==> src/rtl/muldiv_pkg.sv <==
// muldiv_pkg: op encodings, FSM states and iteration count for the iterative multiply/divide unit
package muldiv_pkg;
  localparam int MD_ITER = 32;
  typedef enum logic [1:0] {MD_MULT = 2'b00, MD_MULTU = 2'b01, MD_DIV = 2'b10, MD_DIVU = 2'b11} md_op_e;
  typedef enum logic [1:0] {IDLE, CALC, FIX} md_state_e;
endpackage

==> src/rtl/muldiv_step.sv <==
// muldiv_step: one combinational iteration (is_div=0: add-shift on acc={upper,multiplier}; is_div=1: shift, trial-subtract, restore on acc={rem,quo}); opnd is multiplicand or divisor, nxt is the next acc
module muldiv_step import muldiv_pkg::*; #(
  parameter int WIDTH = MD_ITER
) (
  input  logic               is_div,
  input  logic [2*WIDTH-1:0] acc,
  input  logic [WIDTH-1:0]   opnd,
  output logic [2*WIDTH-1:0] nxt
);
  logic [WIDTH:0] sum, diff;
  always_comb begin
    sum  = {1'b0, acc[2*WIDTH-1:WIDTH]} + (acc[0] ? {1'b0, opnd} : '0);
    diff = acc[2*WIDTH-1:WIDTH-1] - {1'b0, opnd};
    nxt  = is_div ? {diff[WIDTH] ? acc[2*WIDTH-2:WIDTH-1] : diff[WIDTH-1:0], acc[WIDTH-2:0], ~diff[WIDTH]}
                  : {sum, acc[WIDTH-1:1]};
  end
endmodule

==> src/rtl/muldiv_unit.sv <==
// muldiv_unit: 32-step MULT/MULTU/DIV/DIVU engine owning HI/LO; start/op/rs_val/rt_val issue, rd_hilo/mt_hi/mt_lo/mt_data access HI/LO, kill aborts; busy/done/stall/hi/lo out
module muldiv_unit import muldiv_pkg::*; #(
  parameter int WIDTH = MD_ITER
) (
  input  logic             clk,
  input  logic             rst_n,
  input  logic             start,
  input  logic [1:0]       op,
  input  logic [WIDTH-1:0] rs_val,
  input  logic [WIDTH-1:0] rt_val,
  input  logic             rd_hilo,
  input  logic             mt_hi,
  input  logic             mt_lo,
  input  logic [WIDTH-1:0] mt_data,
  input  logic             kill,
  output logic             busy,
  output logic             done,
  output logic             stall,
  output logic [WIDTH-1:0] hi,
  output logic [WIDTH-1:0] lo
);
  localparam int CW = $clog2(WIDTH);
  md_state_e state, state_nxt;
  logic [CW-1:0] cnt;
  logic [2*WIDTH-1:0] acc, acc_nxt, prod;
  logic [WIDTH-1:0] opnd, a_abs, b_abs, quo, rem;
  logic is_div, neg_a, neg_b, dz, sgn, go;
  assign busy  = state != IDLE;
  assign stall = busy & (start | rd_hilo | mt_hi | mt_lo);
  assign go    = state == IDLE & start & ~kill;
  assign sgn   = op == MD_MULT || op == MD_DIV;
  assign a_abs = sgn & rs_val[WIDTH-1] ? -rs_val : rs_val;
  assign b_abs = sgn & rt_val[WIDTH-1] ? -rt_val : rt_val;
  assign prod  = neg_a ^ neg_b ? -acc : acc;
  // a zero divisor leaves quotient all ones and remainder |rs|, so only the quotient sign flip is suppressed
  assign quo   = (neg_a ^ neg_b) & ~dz ? -acc[WIDTH-1:0] : acc[WIDTH-1:0];
  assign rem   = neg_a ? -acc[2*WIDTH-1:WIDTH] : acc[2*WIDTH-1:WIDTH];
  muldiv_step #(.WIDTH(WIDTH)) u_step (.is_div(is_div), .acc(acc), .opnd(opnd), .nxt(acc_nxt));
  always_comb begin
    state_nxt = kill ? IDLE
              : state == IDLE ? (start ? CALC : IDLE)
              : state == CALC ? (cnt == CW'(WIDTH-1) ? FIX : CALC)
              : IDLE;
  end
  always_ff @(posedge clk or negedge rst_n) begin
    if (!rst_n) state <= IDLE;
    else state <= state_nxt;
  end
  always_ff @(posedge clk or negedge rst_n) begin
    if (!rst_n) begin
      cnt    <= '0;
      acc    <= '0;
      opnd   <= '0;
      is_div <= 1'b0;
      neg_a  <= 1'b0;
      neg_b  <= 1'b0;
      dz     <= 1'b0;
      hi     <= '0;
      lo     <= '0;
      done   <= 1'b0;
    end else begin
      done <= 1'b0;
      if (go) begin
        cnt    <= '0;
        is_div <= op[1];
        neg_a  <= sgn & rs_val[WIDTH-1];
        neg_b  <= sgn & rt_val[WIDTH-1];
        dz     <= rt_val == '0;
        opnd   <= op[1] ? b_abs : a_abs;
        acc    <= {{WIDTH{1'b0}}, op[1] ? a_abs : b_abs};
      end else if (!kill && state == CALC) begin
        cnt <= cnt + 1'b1;
        acc <= acc_nxt;
      end else if (!kill && state == FIX) begin
        hi   <= is_div ? rem : prod[2*WIDTH-1:WIDTH];
        lo   <= is_div ? quo : prod[WIDTH-1:0];
        done <= 1'b1;
      end else if (!kill && state == IDLE) begin
        if (mt_hi) hi <= mt_data;
        if (mt_lo) lo <= mt_data;
      end
    end
  end
endmodule
==> config.mk <==
export PLATFORM = ihp-sg13g2
export DESIGN_NAME = muldiv_unit
export DESIGN_NICKNAME = d
export VERILOG_FILES = /design/src/rtl/muldiv_pkg.sv /design/src/rtl/muldiv_step.sv /design/src/rtl/muldiv_unit.sv
export SDC_FILE = /design/constraint.sdc
export NUM_CORES = 1
export LEC_CHECK = 0
export BUFFER_PORTS_ARGS = -buffer_cell sg13g2_buf_2
export CORE_MARGIN = 17
export CORE_UTILIZATION = 40
export CTS_CLUSTER_DIAMETER = 200
export DETAILED_ROUTE_END_ITERATION = 12
export GPL_ROUTABILITY_DRIVEN = 0
export PLACE_DENSITY = 0.55
export SYNTH_ARGS = -nofsm -noshare
export SYNTH_HDL_FRONTEND = slang
export SYNTH_HIERARCHICAL = 1
export SYNTH_SLANG_ARGS = --single-unit
==> constraint.sdc <==
create_clock -name clk -period 6.13 [get_ports clk]
set_clock_uncertainty 0.1 [all_clocks]
set_input_delay 1.226 -clock clk [delete_from_list [all_inputs] [get_ports clk]]
set_output_delay 1.226 -clock clk [all_outputs]
set_load 0.03 [all_outputs]
==> flow_metrics.py, run 1 <==
metrics = {
    "power": {
        "pwr-share-comb_pct": 41.8,
        "p_seq_share_pct": 37.6,
        "power_per_cell_area_mw_per_mm2": 172,
        "p_int_mw": 3.61,
        "power_switching_mw": 2.17,
        "pwr-share-clk_pct": 20.6,
        "p_leak_nw": 2720,
        "peakVddDrop_mv": 5.70,
        "swShare_pct": 37.5,
    },
    "timing": {
        "hold_ws_ns": 0.184,
        "slew_headroom_pct": 77.9,
        "rsz0062_at_grt": "no",
        "fmax_mhz": 274,
        "drv_fanout": 1,
        "setup_viol": 0,
        "period_share_pct": 59.6,
        "report.final.slew_viol_count": 0,
        "worst_pin_slew_ns": 0.554,
        "finalCriticalPeriod_ns": 3.65,
        "hold_viol_final": 0,
        "setup_tns_ns": 0,
    },
    "grt": {
        "grt_max_degree": 17,
        "gr-usage-all-layers_pct": 11.4,
        "grt_pass1_vias": 18200,
        "grt-ovfl-total": 0,
        "antenna_found_initial": 0,
        "grt_pass1_wl_um": 130000,
    },
    "finish": {
        "drive_gt1_share_pct": 9.89,
        "area_growth_pct": 9.11,
        "antenna_cells": 0,
        "fin_nets": 2755,
        "filler_cell_count": 4834,
    },
    "synthesis": {
        "synth-main-ff-cell": "dfrbpq_1",
        "ys_seq_area_share_pct": 27.4,
        "yosys-top-cells-count": "nand2_1 (292), o21ai_1 (246), a21oi_1 (191)",
        "yosysTopAreaCell": "dfrbpq_1",
        "synth.area.top_cells": "dfrbpq_1 (27%), o21ai_1 (7.3%), nand2_1 (6.9%)",
        "ys_ff_latch": 172,
        "syn_area_mm2": 0.0307,
        "synth.distinct_cells": 42,
        "synthCells": 2393,
        "syn-num-nets": 2498,
        "synth_top_area_share_pct": 27.4,
        "syn_area_per_cell_um2": 12.8,
        "yosysMostFrequentCell": "nand2_1",
        "yosysWarnings": 4,
    },
    "critical_path": {
        "startpoint": "opnd[3]",
        "worstPathMaxFanout": 8,
        "r2r-start": "opnd[3]",
        "crit_arrival_ns": 3.80,
        "cp.required_ns": 6.27,
        "rrSetupSlack_ns": 2.48,
        "worst_setup_path_start_kind": "flop",
        "worst-setup-path-type": "flop to flop",
        "worstSetupEndpointType": "flop",
    },
    "cts": {
        "cts_tree": "built",
        "cts_resized": 0,
        "clock_sinks": 172,
        "h-tree-depth": 5,
        "path_clk_slew_ns": 0.03,
        "insertion_delay_ns": 0.38,
        "cts_buffer_depth": 3,
        "cts_root_buffer": "buf_8",
        "numCtsBuffers": 49,
        "ctsHoldBuffers": 0,
        "post-cts-setup-buffers": 0,
    },
    "floorplanning": {
        "dieWidth_um": 311,
        "dieArea_mm2": 0.0969,
        "io_pins": 172,
        "num_tap_cells": 0,
        "fp.dieH_um": 311,
        "start_util_pct": 40.8,
        "coreArea_mm2": 0.0752,
        "fp-row-count": 72,
    },
    "route": {
        "drc": 0,
        "wl_um": 86600,
        "wl_metal4_um": 3860,
        "wl_metal3_um": 41400,
        "wire_per_inst_um": 32.5,
        "drtPass1Iterations": 5,
        "wl_metal2_um": 41300,
        "first_iter_violations": 1262,
        "via_per_inst": 6.85,
        "vias": 18200,
        "ant_nets": 0,
    },
    "placement": {
        "port_buffers": 171,
        "dp_hpwl_um": 72500,
    },
    "status": {
        "status": "finished, violations left",
        "violations": "fanout limit",
    },
    "worst_hold_path": {
        "holdCritPathClass": "flop to flop",
        "hp-start": "lo[0]",
    },
    "run": {
        "drv_cap": 0,
    },
}
-- layer usage --
layer   share of wire, %  track usage, %
Metal5             0.088               0
Metal3                48            19.5
Metal4               4.5           0.446
Metal2                48            26.2
-- state kept, by name (all words and copies together), names as in the netlist, 2 cells and up --
name   flops
opnd      32
hi        32
cnt        5
lo        32
state      2
acc       64
-- power groups by stage --
stage | Sequential (mW) | Combinational, mW | Clock, mW
after floorplan | 2.12 | 1.78 | 0
after global placement | 2.17 | 2.36 | 0
after detailed placement | 2.18 | 2.38 | 0
after CTS | 2.17 | 2.39 | 1.20
after global routing | 2.21 | 2.65 | 1.25
final | 2.17 | 2.42 | 1.19
-- cell type report --
type                       count  area (um^2)  area share, %
clock inverter                12         65.3          0.195
sequential                   172         8430           25.1
timing repair buffer         429         3420           10.2
clock buffer                  49         1500           4.48
inverter                      85          472           1.41
multi-input combinational   1913        19600           58.6
-- worst max-delay path: stages (launching register included) --
cell      delay (ns)
dfrbpq_1        0.20
buf_1           0.12
nand2b_2        0.14
a221oi_1        0.22
nor4_1          0.10
o21ai_1         0.17
a221oi_1        0.13
o21ai_1         0.20
nand4_1         0.14
o21ai_1         0.16
a22oi_1         0.13
nor4_2          0.18
a21o_1          0.16
nor3_1          0.05
nor4_2          0.28
buf_1           0.20
buf_1           0.17
buf_1           0.22
mux2_2          0.22
a221oi_1        0.09
nand2_1         0.07
a21oi_1         0.08
-- cell families (layout without fill, tap and decap cells) --
kind of cell | Yosys count | count (layout) | synth area share [%]
DFF | 172 | 172 | 27.4
muxes | 93 | 93 | 5.51
and+or+nand+nor | 1070 | 1070 | 31.5
xor gates and xnor gates | 173 | 173 | 8.17
buffers and inverters | 308 | 575 | 8.67
AOI/OAI and AO/OA | 577 | 577 | 18.7
-- placed cells by master (no fill, tap or decap), types with 4 or more instances in the layout --
cell and n:
nor4_2 16, inv_1 92, a22oi_1 40, nand3_1 91, and3_1 20, buf_2 171
nor3_1 107, o21ai_1 246, a21o_1 48, buf_16 16, inv_2 5, or2_1 32
dfrbpq_1 172, nand2_1 292, mux2_1 89, nand3b_1 28, nor2b_1 35, mux2_2 4
or4_1 14, buf_8 33, xor2_1 47, nor4_1 40, nand4_1 57, nand2b_1 57
xnor2_1 126, a221oi_1 49, or3_1 22, nor2_1 187, and2_1 44, and4_1 13
buf_1 258, a21oi_1 191, or3_2 4
-- path summary, 6_finish.rpt --
| check | depth (start not counted) | to |
|---|---|---|
| min | 2 | lo[0] |
| min reg2reg | 2 | lo[0] |
| max in group asynchronous | 6 | acc[34] |
| max | 21 | acc[35] |
| max reg2reg | 21 | acc[35] |
| min in group asynchronous | 1 | done |
-- stage by stage --
stage / std cells / util [%] / instance area (um^2) / total power [mW] / setup slack (ns)
6_report: 2660 / 44.6 / 33500 / 5.78 / 2.48
5_1_grt: 2660 / 44.6 / 33500 / 6.11 / 2.15
4_1_cts: 2660 / 44.6 / 33500 / 5.76 / 2.47
3_5_place_dp: 2599 / 42.5 / 32000 / 4.56 / 2.50
3_3_place_gp: 2599 / 42.5 / 32000 / 4.53 / 2.57
2_1_floorplan: 2393 / - / 30700 / 3.90 / 3.30
Power figures use the tool's default switching activity.
==> run 2, diff against run 1 <==
==> constraint.sdc (replaced) <==
create_clock -name clk -period 3.8 [get_ports clk]
set_clock_uncertainty 0.1 [all_clocks]
set_input_delay 0.76 -clock clk [delete_from_list [all_inputs] [get_ports clk]]
set_output_delay 0.76 -clock clk [all_outputs]
set_load 0.03 [all_outputs]
==> flow_metrics.py, run 2 (synthesized netlist as in run 1, its figures left out) <==
metrics = {
    "timing": {
        "slew_headroom_pct": 79.6,
        "period_share_pct": 92.9,
        "setup_tns_ns": 0,
        "setup_viol": 0,
        "report.final.slew_viol_count": 0,
        "fmax_mhz": 283,
        "worst_pin_slew_ns": 0.512,
        "drv_fanout": 1,
        "rsz0062_at_grt": "no",
        "fin_ws_ns": 0.272,
        "finalCriticalPeriod_ns": 3.53,
        "hold_viol_final": 0,
    },
    "critical_path": {
        "r2r-start": "acc[36]",
        "r2r_end": "acc[42]",
        "worstSetupEndpointType": "flop",
        "rrSetupSlack_ns": 0.27,
        "worstPathMaxFanout": 8,
        "worst_setup_path_start_kind": "flop",
        "crit_arrival_ns": 3.67,
        "rr_worst_depth": 19,
        "cp.required_ns": 3.94,
        "worst-setup-path-type": "flop to flop",
    },
    "cts": {
        "numCtsBuffers": 49,
        "insertion_delay_ns": 0.38,
        "path_clk_slew_ns": 0.03,
        "ctsHoldBuffers": 0,
        "cts_root_buffer": "buf_8",
        "clock_sinks": 172,
        "cts_tree": "built",
        "cts_buffer_depth": 3,
        "h-tree-depth": 5,
    },
    "placement": {
        "preCtsSetupSlack_ns": 0.346,
        "port_buffers": 171,
        "dp_hpwl_um": 73100,
        "dp_cells": 2612,
    },
    "finish": {
        "regMostFlops": "acc",
        "largest_register_ffs": 64,
        "final_common_cell": "nand2_1",
        "final_cells": 2673,
        "fin_nets": 2768,
        "antenna_cells": 0,
        "final_core_util_pct": 44.7,
        "drive_gt1_share_pct": 9.91,
        "area_growth_pct": 9.43,
        "final_cell_mix": "nand2_1 (292), buf_1 (269), o21ai_1 (246)",
        "filler_cell_count": 4759,
    },
    "grt": {
        "grt-ovfl-total": 0,
        "gr-usage-all-layers_pct": 11.5,
        "grt_pass1_wl_um": 131000,
        "grt_pass1_vias": 18200,
        "grt_max_degree": 17,
        "antenna_found_initial": 0,
    },
    "route": {
        "wl_metal3_um": 42300,
        "drc": 0,
        "first_iter_violations": 1228,
        "via_per_inst": 6.91,
        "ant_nets": 0,
        "wl_metal4_um": 3660,
        "wl_um": 87900,
        "wire_per_inst_um": 32.9,
        "wl_metal2_um": 41800,
        "drtPass1Iterations": 7,
        "vias": 18500,
    },
    "floorplanning": {
        "io_pins": 172,
        "fp.dieH_um": 311,
        "fp-row-count": 72,
        "coreArea_mm2": 0.0752,
        "dieWidth_um": 311,
        "dieArea_mm2": 0.0969,
        "num_tap_cells": 0,
        "start_util_pct": 40.8,
    },
    "worst_hold_path": {
        "whs_endpoint": "lo[0]",
        "holdCritPathClass": "flop to flop",
        "whs_path_depth": 2,
        "hp-start": "lo[0]",
    },
    "status": {
        "violations": "fanout limit",
        "status": "finished, violations left",
    },
    "run": {
        "drv_cap": 0,
    },
    "power": {
        "power_per_cell_area_mw_per_mm2": 278,
        "p_leak_nw": 2740,
        "peakVddDrop_mv": 10.7,
        "finalPower_mw": 9.35,
    },
}
-- run 2: cell types whose count changed in the layout (fill, tap and decap cells not counted) --
cell | previous run | this run
buf_2 | 171 | 173
buf_1 | 258 | 269
-- run 2: metal layers --
layer	track usage, %	vias up	part of all wire [%]
Metal1	-	9023	-
Metal2	26.6	8834	48
Metal3	19.9	610	48
Metal4	0.153	9	4.2
Metal5	0	-	0.071
-- run 2: final cells by class --
cell class | count | area [um^2] | share of cell area [%]
timing repair buffer | 442 | 3520 | 10.5
clock inverter | 12 | 65.3 | 0.194
sequential | 172 | 8430 | 25.1
multi-input combinational | 1913 | 19600 | 58.4
clock buffer | 49 | 1500 | 4.47
inverter | 85 | 472 | 1.40
-- run 2: power by group --
group          switching [mW]  total (mW)  internal, mW
Sequential              0.422        3.47          3.05
Clock                   0.649        1.91          1.26
Combinational            2.45        3.97          1.52
-- run 2: worst max-delay path by stage --
stage / start / endpoint / slack [ns] / depth (start not counted)
global placement: acc[36] / acc[42] / 0.51 / 19
floorplan: acc[32] / acc[33] / 1.03 / 21
global route: acc[36] / acc[42] / 0.05 / 19
finish: acc[36] / acc[42] / 0.27 / 19
detailed placement: acc[36] / acc[42] / 0.35 / 19
CTS: acc[36] / acc[42] / 0.31 / 19
-- run 2: timing repair --
item / CTS / global route
endpoints found under the setup margin: 0 / 1
resized for setup: 0 / 1
setup buffers: 0 / 0
-- run 2: critical path, cell delays in order (launching register included) --
cell	delay (ns)
dfrbpq_1	0.24
inv_1	0.14
a221oi_1	0.26
nor4_1	0.10
o21ai_1	0.21
a221oi_1	0.15
o21ai_1	0.24
nand4_1	0.16
o21ai_1	0.15
a22oi_1	0.15
nor4_2	0.19
a21o_1	0.16
nor3_1	0.06
nor4_2	0.30
buf_2	0.21
buf_1	0.18
and4_2	0.22
or3_1	0.08
nand2_1	0.04
a21oi_1	0.06
-- run 2: through the flow --
| stage | instance area (um^2) | hold WS, ns |
|---|---|---|
| final | 33600 | 0.183 |
| after detailed placement | 32100 | 0.178 |
| after global placement | 32100 | 0.174 |
| after floorplan | 30700 | 0.160 |
| after CTS | 33600 | 0.185 |
| after global routing | 33600 | 0.208 |
==> run 3, diff against run 2 <==
--- a/config.mk
+++ b/config.mk
@@ -14,5 +14,4 @@
 export PLACE_DENSITY = 0.55
 export SYNTH_ARGS = -nofsm -noshare
 export SYNTH_HDL_FRONTEND = slang
-export SYNTH_HIERARCHICAL = 1
 export SYNTH_SLANG_ARGS = --single-unit
==> flow_metrics.py, run 3 <==
metrics = {
    "status": {
        "status": "finished, violations left",
        "violations": "fanout limit",
    },
    "route": {
        "drc": 0,
        "vias": 16600,
        "wl_metal4_um": 2860,
        "wire_per_inst_um": 32.0,
        "ant_nets": 0,
        "wl_metal3_um": 40000,
        "via_per_inst": 6.59,
        "first_iter_violations": 1131,
        "wl_um": 80700,
        "wl_metal2_um": 37600,
        "drtPass1Iterations": 5,
    },
    "timing": {
        "hold_ws_ns": 0.180,
        "fmax_mhz": 310,
        "report.final.slew_viol_count": 0,
        "finalCriticalPeriod_ns": 3.23,
        "rsz0062_at_grt": "no",
        "slew_headroom_pct": 71.8,
        "hold_viol_final": 0,
        "period_share_pct": 85.0,
        "worst_pin_slew_ns": 0.707,
        "drv_fanout": 1,
        "fin_ws_ns": 0.569,
        "setup_tns_ns": 0,
        "setup_viol": 0,
    },
    "placement": {
        "preCtsSetupSlack_ns": 0.291,
        "dp_hpwl_um": 67200,
        "port_buffers": 171,
        "placed_area_mm2": 0.0301,
    },
    "critical_path": {
        "rr_worst_depth": 16,
        "cp.required_ns": 3.96,
        "worstSetupEndpointType": "flop",
        "crit_path_top_delay_cell": "a221oi_1",
        "worstPathMaxFanout": 8,
        "worst-setup-path-type": "flop to flop",
        "startpoint": "acc[53]",
        "crit_buf_inv": 2,
        "slowest_delay_ns": 0.37,
        "cp_cell_sequence": "buf_1 > nor2b_1 > nor2_1 > a221oi_1 > a221oi_1 > a21oi_1 > nor3_1 > a22oi_1 > nor4_2 > a21oi_1 > or4_1 > and3_1 > buf_1 > or2_1 > or4_1 > nand3_1",
        "worst_setup_path_start_kind": "flop",
        "cp_top_family": "simple AND/OR/NAND/NOR gates",
        "r2r-start": "acc[53]",
        "cp.depth": 16,
        "crit_arrival_ns": 3.39,
    },
    "synthesis": {
        "yosysWarnings": 1,
        "synth.distinct_cells": 36,
        "syn_area_mm2": 0.0293,
        "synth_comb_area_leader": "simple AND/OR/NAND/NOR gates",
        "synthMuxAreaShare_pct": 2.17,
        "synthCells": 2347,
        "ys_seq_area_share_pct": 28.8,
        "synth_top_area_share_pct": 28.8,
        "yosys.area_share.simple_pct": 26.6,
        "synth.area.top_cells": "dfrbpq_1 (29%), xnor2_1 (9.3%), o21ai_1 (8.9%)",
        "syn_area_per_cell_um2": 12.5,
        "synth-xor-area-share_pct": 12.2,
        "yosysTopAreaCell": "dfrbpq_1",
        "synth_compound_area_share_pct": 19.9,
        "synth-main-ff-cell": "dfrbpq_1",
        "ys_ff_latch": 172,
        "yosysMostFrequentCell": "o21ai_1",
        "syn-num-nets": 2452,
        "yosys-top-cells-count": "o21ai_1 (287), buf_1 (249), nand2_1 (246)",
    },
    "finish": {
        "final_common_cell": "o21ai_1",
        "fin_area_mm2": 0.0316,
        "largest_register_ffs": 64,
        "drive_gt1_share_pct": 9.61,
        "fin_nets": 2613,
        "regMostFlops": "acc",
        "area_growth_pct": 8.16,
        "final_cell_mix": "o21ai_1 (287), nand2_1 (246), buf_1 (239)",
        "antenna_cells": 0,
    },
    "power": {
        "finalPower_mw": 9.72,
        "power_per_cell_area_mw_per_mm2": 307,
        "peakVddDrop_mv": 7.10,
        "p_leak_nw": 2680,
    },
    "floorplanning": {
        "io_pins": 172,
        "fp-row-count": 71,
        "num_tap_cells": 0,
        "start_util_pct": 40.4,
        "dieArea_mm2": 0.0927,
        "fp.dieH_um": 304,
        "coreArea_mm2": 0.0724,
        "dieWidth_um": 304,
    },
    "cts": {
        "path_clk_slew_ns": 0.03,
        "insertion_delay_ns": 0.39,
        "cts_tree": "built",
        "ctsHoldBuffers": 0,
        "cts_resized": 0,
        "h-tree-depth": 5,
        "clock_sinks": 172,
        "cts_root_buffer": "buf_8",
        "numCtsBuffers": 49,
        "post-cts-setup-buffers": 0,
        "cts_buffer_depth": 3,
    },
    "worst_hold_path": {
        "holdCritPathClass": "flop to flop",
        "hp-start": "lo[13]",
        "whs_path_depth": 2,
    },
    "grt": {
        "gr-usage-all-layers_pct": 11.2,
        "antenna_found_initial": 0,
        "grt-ovfl-total": 0,
        "grt_pass1_wl_um": 120000,
        "grt_max_degree": 17,
        "grt_pass1_vias": 16600,
    },
    "run": {
        "drv_cap": 0,
    },
}
-- run 3: changes by cell type after synthesis, moves of 15 or more --
cell	change
a21o_1	-27
a221oi_1	-15
a22oi_1	+19
buf_1	+80
buf_8	-17
inv_1	+18
mux2_1	-54
nand2_1	-46
nand3_1	-43
nand4_1	-29
nor2b_1	+27
nor4_1	-16
o21ai_1	+41
xnor2_1	+61
-- run 3: cells by family after synthesis --
logic type,Yosys count
flip-flops,172
multiplexers,35
buffers and inverters,404
XOR/XNOR,245
AO/OA/AOI/OAI,599
AND/OR/NAND/NOR,892
-- run 3: final cells by class --
cell class	count	area, um^2
sequential	172	8430
multi-input combinational	1771	17800
timing repair buffer	414	3320
clock buffer	49	1500
clock inverter	12	65.3
fill	4634	40800
inverter	100	548
-- run 3: path summary, 6_finish.rpt --
kind	endpoint	slack [ns]
max in group asynchronous	opnd[2]	2.07
worst min-delay path	lo[13]	0.18
worst max-delay path	acc[56]	0.57
worst min register to register	lo[13]	0.18
worst max register to register	acc[56]	0.57
min in group asynchronous	acc[37]	0.60
-- run 3: through the flow --
step	util [%]	cells
after floorplan	-	2347
after global placement	41.5	2457
after detailed placement	41.5	2457
after CTS	43.7	2518
after global routing	43.7	2518
final	43.7	2518
-- run 3: metal layers --
| layer | up-vias | share of wire [%] | GRT usage [%] |
|---|---|---|---|
| Metal1 | 8329 | - | - |
| Metal2 | 7838 | 47 | 25.1 |
| Metal3 | 422 | 50 | 20.2 |
| Metal4 | 16 | 3.5 | 0.0596 |
| Metal5 | - | 0.25 | 0 |
-- run 3: report_power, final --
part / total, mW / switching (mW) / internal [mW]
Combinational: 4.25 / 2.62 / 1.63
Sequential: 3.57 / 0.474 / 3.09
Clock: 1.90 / 0.639 / 1.26
Total: 9.72 / 3.73 / 5.99
-- run 3: worst register-to-register path, delay by kind of cell (launching register included) --
kind            cells  stage delay, ns
simple gates        9            1.58
flops               1            0.19
compound gates      5            0.86
buf+inv             2            0.37
